==> src/rtl/timer_share_arb.sv <==
// timer_share_arb: round-robin arbiter sharing one countdown busy-timer between NREQ requesters
module timer_share_arb #(
  parameter int NREQ     = 4,
  parameter int LGNREQ   = 2,
  parameter int WAIT_MAX = 3
) (
  input  logic              i_clk,
  input  logic              i_reset,
  input  logic [NREQ-1:0]   i_req,
  output logic [NREQ-1:0]   o_grant,
  output logic [LGNREQ-1:0] o_owner,
  output logic              o_timer_start,
  input  logic              i_timer_busy,
  output logic [NREQ-1:0]   o_done,
  output logic              o_error
);
  localparam logic [2:0] S_IDLE  = 3'd0;
  localparam logic [2:0] S_START = 3'd1;
  localparam logic [2:0] S_WAIT  = 3'd2;
  localparam logic [2:0] S_RUN   = 3'd3;
  localparam logic [2:0] S_DONE  = 3'd4;
  localparam int WW = $clog2(WAIT_MAX + 1);
  localparam logic [WW-1:0] WLAST = WW'(WAIT_MAX - 1);
  localparam logic [LGNREQ:0] NMOD = (LGNREQ+1)'(NREQ);
  logic [2:0]        state_q, state_d;
  logic [NREQ-1:0]   grant_q, grant_d, done_q, done_d;
  logic [LGNREQ-1:0] owner_q, owner_d, ptr_q, ptr_d;
  logic              start_q, start_d, error_q, error_d;
  logic [WW-1:0]     wcnt_q, wcnt_d;
  logic [NREQ-1:0]   rot;
  logic [LGNREQ-1:0] off, win;
  logic [LGNREQ:0]   sum;
  logic              any;
  // winner search: rotate requests so ptr sits at bit 0, take the lowest set bit
  always_comb begin
    rot = NREQ'({i_req, i_req} >> ptr_q);
    off = '0;
    for (int k = NREQ - 1; k >= 0; k--)
      if (rot[k]) off = LGNREQ'(k);
    any = |i_req;
    sum = {1'b0, ptr_q} + {1'b0, off};
    win = (sum >= NMOD) ? LGNREQ'(sum - NMOD) : sum[LGNREQ-1:0];
  end
  // next-state and registered-output logic; start only when the shared timer is idle
  always_comb begin
    state_d = state_q;
    grant_d = grant_q;
    owner_d = owner_q;
    ptr_d   = ptr_q;
    wcnt_d  = wcnt_q;
    error_d = error_q;
    start_d = 1'b0;
    done_d  = '0;
    case (state_q)
      S_IDLE: if (any && !i_timer_busy) begin
        state_d = S_START;
        grant_d = NREQ'(1) << win;
        owner_d = win;
        start_d = 1'b1;
      end
      S_START: begin
        state_d = S_WAIT;
        wcnt_d  = '0;
      end
      S_WAIT: if (i_timer_busy) state_d = S_RUN;
        else if (wcnt_q == WLAST) begin
          state_d = S_DONE;
          error_d = 1'b1;
          done_d  = grant_q;
        end else wcnt_d = wcnt_q + 1'b1;
      S_RUN: if (!i_timer_busy) begin
        state_d = S_DONE;
        done_d  = grant_q;
      end
      S_DONE: begin
        state_d = S_IDLE;
        grant_d = '0;
        owner_d = '0;
        ptr_d   = (owner_q == LGNREQ'(NREQ - 1)) ? '0 : owner_q + 1'b1;
      end
      default: state_d = S_IDLE;
    endcase
  end
  // state and output registers
  always_ff @(posedge i_clk) begin
    if (i_reset) begin
      state_q <= S_IDLE;
      grant_q <= '0;
      owner_q <= '0;
      ptr_q   <= '0;
      wcnt_q  <= '0;
      error_q <= 1'b0;
      start_q <= 1'b0;
      done_q  <= '0;
    end else begin
      state_q <= state_d;
      grant_q <= grant_d;
      owner_q <= owner_d;
      ptr_q   <= ptr_d;
      wcnt_q  <= wcnt_d;
      error_q <= error_d;
      start_q <= start_d;
      done_q  <= done_d;
    end
  end
  assign o_grant       = grant_q;
  assign o_owner       = owner_q;
  assign o_timer_start = start_q;
  assign o_done        = done_q;
  assign o_error       = error_q;
endmodule

==> config.mk <==
export PLATFORM = asap7
export DESIGN_NAME = timer_share_arb
export DESIGN_NICKNAME = d
export VERILOG_FILES = /design/src/rtl/timer_share_arb.sv
export SDC_FILE = /design/constraint.sdc
export NUM_CORES = 1
export LEC_CHECK = 0
export BUFFER_PORTS_ARGS = -buffer_cell BUFx2_ASAP7_75t_R
export CELL_PAD_IN_SITES_DETAIL_PLACEMENT = 0
export CELL_PAD_IN_SITES_GLOBAL_PLACEMENT = 2
export CORE_UTILIZATION = 35
export CORNER = BC
export CTS_CLUSTER_SIZE = 30
export DETAILED_ROUTE_END_ITERATION = 7
export PLACE_DENSITY = 0.88
export SLEW_MARGIN = 20
export SYNTH_ARGS = -nofsm -noshare
export SYNTH_HDL_FRONTEND = slang
export SYNTH_SLANG_ARGS = --single-unit
==> constraint.sdc <==
# times in ps, capacitances in fF
create_clock -name i_clk -period 215 [get_ports i_clk]
set_input_delay 32.25 -clock i_clk [delete_from_list [all_inputs] [get_ports i_clk]]
set_output_delay 32.25 -clock i_clk [all_outputs]
set_load 2 [all_outputs]
==> results of run 1 <==
kinds of logic after synthesis:
| kind of cell | after synthesis | share of synthesized area |
|---|---|---|
| buffers and inverters | 31 | 0.1220 |
| AO/OA/AOI/OAI | 30 | 0.2283 |
| XOR/XNOR | 1 | 0.01073 |
| flip-flops | 19 | 0.3707 |
| AND/OR/NAND/NOR | 43 | 0.2683 |
per-layer routing:
layer  track usage  wire [um]  vias to the layer above
M4         0.01418         16                        7
M5         0.02232          9                        0
M1               -          -                      447
M2          0.1052        106                      567
M6               0          0                        0
M3         0.08696        116                       37
M7               0          0                        -
worst reg2reg max path, stage by stage (launching register included):
cell,delay (ps)
DFFHQNx1,62
INVx1,19
AO221x1,30
AO21x1,21
OR4x1,28
AOI21x1,9
path summary, 6_finish.rpt:
check / startpoint / endpoint / depth (start not counted)
worst max-delay path: ptr_q[1]$_SDFFE_PP0P_ / o_grant[1]$_SDFFE_PP0P_ / 5
worst min-delay path: i_reset / o_error$_SDFFE_PP0P_ / 2
worst max register to register: ptr_q[1]$_SDFFE_PP0P_ / o_grant[1]$_SDFFE_PP0P_ / 5
worst min register to register: o_grant[0]$_SDFFE_PP0P_ / o_done[0]$_SDFF_PP0_ / 1
registers in the layout, indices dropped and copies added, names as in the netlist:
register       count
o_done             4
o_owner            2
o_error            1
o_timer_start      1
wcnt_q             2
state_q            3
o_grant            4
ptr_q              2
placed cells by master (no fill, tap or decap), drive strengths merged:
cell type / count
OAI22: 1
OR4: 3
DFFHQN: 19
AO21: 9
NAND2: 10
XOR2: 1
AO33: 1
OA21: 1
INV: 25
AND4: 3
AO22: 4
OR2: 1
NOR2: 7
AND5: 1
BUF: 22
OAI21: 1
AO32: 1
AOI21: 5
AO221: 2
OR3: 5
OA211: 5
AND2: 7
AND3: 6
power groups by stage:
stage / logic [uW] / registers (uW) / clock network (uW)
after floorplan: 42.4 / 149 / 0
after global placement: 50.4 / 150 / 0
after detailed placement: 50.4 / 150 / 0
after CTS: 50.7 / 145 / 67.2
after global routing: 53.1 / 145 / 70.4
final: 50.6 / 145 / 65.1
area by class of cell:
cell class | count | share of cell area
Timing Repair Buffer | 18 | 0.07640
Multi-Input combinational cell | 74 | 0.4414
Inverter | 25 | 0.06452
Sequential cell | 19 | 0.3226
Tap cell | 46 | 0.07810
Clock buffer | 4 | 0.01698
stage by stage:
step / cell area, um2 / utilization / instances / setup slack, ps / total power, uW
2_1_floorplan: 14.94 / - / 124 / 55.83 / 191.5
3_3_place_gp: 16.88 / 0.4196 / 182 / 39.57 / 200.4
3_5_place_dp: 16.88 / 0.4196 / 182 / 37.23 / 200.5
4_1_cts: 17.18 / 0.4268 / 186 / 37.54 / 262.5
5_1_grt: 17.18 / 0.4268 / 186 / 29.96 / 268.6
6_report: 17.18 / 0.4268 / 186 / 37.54 / 260.3
==> qor.csv, run 1 <==
metric,value,unit
cell count after synthesis,124,
Detailed Routing Iterations Pass 1,3,
P_leak,0.009972,uW
Syn Area/Cell,0.1205,um2
post-layout min period,177.5,ps
CTS tree,built,
routability cong.,0.4779,
mapped cell area,14.94,um2
Startpoint Class,flop,
HP Class,primary input to flop,
"count leader, synth",INVx1,
"Setup Fix Bufs, Post-CTS",0,
initial drt markers,68,
remaining routing DRC violations,0,
Die Footprint,72.83,um2
Fin. Hold Viols,0,
drt via density,5.688,
slowest CP cell,DFFHQNx1,
filler instances,217,
Initial Utilization,0.3714,
outcome,"complete, no violations",
clock skew,3.052,ps
RSZ-0062 raised after global routing,no,
Critical Path AT,202,ps
Psw,72.10,uW
Placement Rows,23,
buffer depth of the longest clock path,2,
share of layout cells above drive strength 1,0.2929,
Vias,1058,
post-synthesis register bit count,19,
WHS,7.292,ps
"Seq/Total Area, Yosys",0.3707,
CTS Hold Bufs,0,
worst skew pair latency,34,ps
Worst Tran Pin Value,62.45,ps
Core Area,40.24,um2
TritonCTS buffer count,3,
WL per Instance,1.339,um
Synthesized Nets,131,
CP Cell Sequence,INVx1 -> AO221x1 -> AO21x1 -> OR4x1 -> AOI21x1,
async set or reset register ratio after synthesis,0,
Top Ports,19,
Comb pwr share,0.194,
first-pass GRT wire length,417,um
Yosys top cell area share,0.3707,
family with the most delay on the worst path,flip-flops,
pin count of the biggest net entering global routing,13,
placed wire-length estimate,194.8,um
IO buf count,18,
"Max FO, Critical Path",8,
DIE WIDTH,8.534,um
area of the multi-input gates,7.582,um2
post-route setup TNS,0,ps
H-Tree Depth,1,
Sw Ratio,0.2770,
PD cells,15160,nW/um2
grt total ovfl,0,
Clk network pwr share,0.250,
Root Driver,BUFx2,
Slew Limit Fails,0,
register area,5.540,um2
relative slew slack,0.8048,
Internal,188.2,uW
P&R area growth vs syn,14.93,%
clock-pin slew on the worst setup and hold paths,24,ps
Buf/Inv on CP,1,
number of global-route vias before repair,968,
Max-cap violations,0,
Reg power frac,0.556,
delay of the slowest critical-path stage,62,ps
post-route ant nets,0,
Yosys cell types,30,
kind of critical path,flop to flop,
Achievable Freq,5635,MHz
VDD IR max,3.448,mV
CP required,240,ps
Final #Nets,148,
Synth top cells by count,"INVx1, DFFHQNx1, NAND2x1",
CTS resizes,0,
Synth area leaders,"DFFHQNx1, INVx1, NAND2x1, AO21x1, NOR2x1",
Die Y,8.534,um
"reg-to-reg slack, setup",38,ps
WL final,249,um
CP endpoint kind,flop,
Total GRT Usage,0.04665,
Antenna Cells,0,
YS warnings,1,
Synth Flop Type,DFFHQNx1,
CTS sink count,19,
fin crit share,0.8254,
endpoints failing setup,0,
"area leader, netlist",DFFHQNx1,
No activity file was read; power rests on OpenSTA's default activity.
==> run 2, diff against run 1 <==
==> constraint.sdc (replaced) <==
# times in ps, capacitances in fF
create_clock -name i_clk -period 168 [get_ports i_clk]
set_input_delay 25.2 -clock i_clk [delete_from_list [all_inputs] [get_ports i_clk]]
set_output_delay 25.2 -clock i_clk [all_outputs]
set_load 2 [all_outputs]
==> run 2 against run 1 <==
Highest routed layer unchanged. Hold slack better by 4.5 ps. Largest cell class unchanged. Final area up 5.7%. Critical path depth unchanged. Die area unchanged. Register-to-register slack worse by 33 ps. Sequential cell count unchanged.
==> qor.csv, run 2 (synthesis gave the netlist of run 1 again) <==
metric,value,unit,change
family with the most delay on the worst path,compound AO/OA/AOI/OAI gates,,was flip-flops
first-pass GRT wire length,437,um,was 417 um
Die Footprint,72.83,um2,unchanged
DIE WIDTH,8.534,um,unchanged
DP Cell Count,190,,was 182
PnR worst setup slack,4.982,ps,was 37.54 ps
worst skew pair latency,33,ps,was 34 ps
remaining routing DRC violations,0,,unchanged
H-Tree Depth,1,,unchanged
clock-pin slew on the worst setup and hold paths,24,ps,about the same
post-route setup TNS,0,ps,unchanged
R2R Path Start,ptr_q[1]$_SDFFE_PP0P_,,unchanged
Buf/Inv on CP,1,,unchanged
"Max FO, Critical Path",6,,was 8
post-layout min period,163.0,ps,was 177.5 ps
CTS tree,built,,unchanged
Max-cap violations,0,,unchanged
"commonest non-fill, non-tap cells in the layout","INVx1, BUFx2, DFFHQNx1, NAND2x1, BUFx3",,"was INVx1, BUFx2, DFFHQNx1, NAND2x1, AO21x1"
endpoints failing setup,0,,unchanged
Reg-to-Reg End,o_grant[1]$_SDFFE_PP0P_,,unchanged
Area after DPL,17.58,um2,was 16.88 um2
Post-Place Setup Slack,0.6473,ps,was 37.23 ps
Top Ports,19,,unchanged
Final Core Density,0.4511,,was 0.4268
Detailed Routing Iterations Pass 1,2,,was 3
Register-to-Register Path Depth,5,,unchanged
buffer depth of the longest clock path,2,,unchanged
Initial Utilization,0.3714,,unchanged
post-route insts no fill,197,,was 186
Startpoint Class,flop,,unchanged
slowest CP cell,DFFHQNx2,,was DFFHQNx1
placed wire-length estimate,201.9,um,was 194.8 um
Worst Tran Pin Value,62.53,ps,was 62.45 ps
worst hold endpoint,o_error$_SDFFE_PP0P_,,unchanged
Hold Startpoint,i_reset,,unchanged
IO buf count,18,,unchanged
WL final,256,um,was 249 um
delay of the slowest critical-path stage,53,ps,was 62 ps
Core Area,40.24,um2,unchanged
WL per Instance,1.299,um,was 1.339 um
relative slew slack,0.8046,,was 0.8048
P_leak,0.01118,uW,was 0.009972 uW
number of global-route vias before repair,1038,,was 968
drt via density,5.482,,was 5.688
Achievable Freq,6134,MHz,was 5635 MHz
Fin. Hold Viols,0,,unchanged
outcome,"complete, no violations",,unchanged
VDD IR max,4.540,mV,was 3.448 mV
fin crit share,0.9703,,was 0.8254
CP required,193,ps,was 240 ps
Final Cell Area,18.15,um2,was 17.18 um2
P&R area growth vs syn,21.47,%,was 14.93%
routability cong.,0.4953,,was 0.4779
share of layout cells above drive strength 1,0.3576,,was 0.2929
initial drt markers,12,,was 68
Antenna Cells,0,,unchanged
hold path depth,3,,was 2
Total GRT Usage,0.04805,,was 0.04665
CTS sink count,19,,unchanged
"reg-to-reg slack, setup",5,ps,was 38 ps
Die Y,8.534,um,unchanged
CP Cell Sequence,INVx1 -> AO221x1 -> AO21x1 -> OR4x1 -> AOI21x1,,unchanged
"commonest non-fill, non-tap cell in the layout",INVx1,,unchanged
clock skew,2.617,ps,was 3.052 ps
TritonCTS buffer count,3,,unchanged
grt total ovfl,0,,unchanged
Vias,1080,,was 1058
PD cells,18740,nW/um2,was 15160 nW/um2
HP Class,primary input to flop,,unchanged
Root Driver,BUFx2,,unchanged
pin count of the biggest net entering global routing,13,,unchanged
post-route ant nets,0,,unchanged
Critical Path AT,188,ps,was 202 ps
Slew Limit Fails,0,,unchanged
CP endpoint kind,flop,,unchanged
kind of critical path,flop to flop,,unchanged
Final #Nets,159,,was 148
RSZ-0062 raised after global routing,no,,unchanged
Placement Rows,23,,unchanged
run 2: changes by cell type in the layout (fill, tap and decap cells not counted):
| cell | delta |
|---|---|
| DFFHQNx2 | +2 |
| BUFx3 | +10 |
| BUFx2 | +1 |
| DFFHQNx1 | -2 |
run 2: layer usage:
metal  wire [um]  track usage  vias to the layer above
M7             0            0                        -
M6             0            0                        0
M5             7      0.01984                        0
M4            19      0.01537                        7
M3           115      0.09062                       44
M2           114       0.1095                      560
M1             -            -                      469
run 2: worst max path at each step:
stage	start	end	slack, ps	cells after the start
final	ptr_q[1]$_SDFFE_PP0P_	o_grant[1]$_SDFFE_PP0P_	5	5
after detailed placement	ptr_q[0]$_SDFFE_PP0P_	o_grant[1]$_SDFFE_PP0P_	0.6	5
after global placement	ptr_q[0]$_SDFFE_PP0P_	o_grant[1]$_SDFFE_PP0P_	1	5
after CTS	ptr_q[0]$_SDFFE_PP0P_	o_grant[1]$_SDFFE_PP0P_	1	5
after global routing	ptr_q[1]$_SDFFE_PP0P_	o_grant[1]$_SDFFE_PP0P_	0.09	5
after floorplan	ptr_q[1]$_SDFFE_PP0P_	o_grant[1]$_SDFFE_PP0P_	9	6
run 2: area by class of cell:
class | instances | area, um2
inverters | 25 | 1.108
multi-input cells | 74 | 7.582
clock buffers | 4 | 0.2916
repair buffers | 29 | 2.260
fillers | 208 | 22.09
flip-flops and latches | 19 | 5.570
well taps | 46 | 1.341
run 2: tightest hold or removal path: cells and delay by family:
kind | cells | cell delay, ps
buffers and inverters | 2 | 27
AOI/OAI and AO/OA | 1 | 7
run 2: stage by stage:
step,hold WS (ps),total power (uW)
2_1_floorplan,19.93,245.1
4_1_cts,11.32,343.5
6_report,11.78,340.1
3_5_place_dp,36.42,262.4
3_3_place_gp,36.03,262.1
5_1_grt,10.95,351.7
run 2: report_power, final:
| part | internal [uW] | total [uW] | switching [uW] | leakage [uW] |
|---|---|---|---|---|
| combinational | 35.8 | 72.6 | 36.8 | 0.00779 |
| sequential | 178 | 184 | 5.22 | 0.00321 |
| clock | 31.9 | 83.9 | 52.0 | 0.000174 |
run 2: repair_timing:
item | 4_1_cts | 5_1_grt
setup endpoints to repair | 0 | 1
setup buffers | 0 | 2
resized for setup | 0 | 2
hold buffers | 1 | 0
endpoints found under the hold margin | 1 | 0
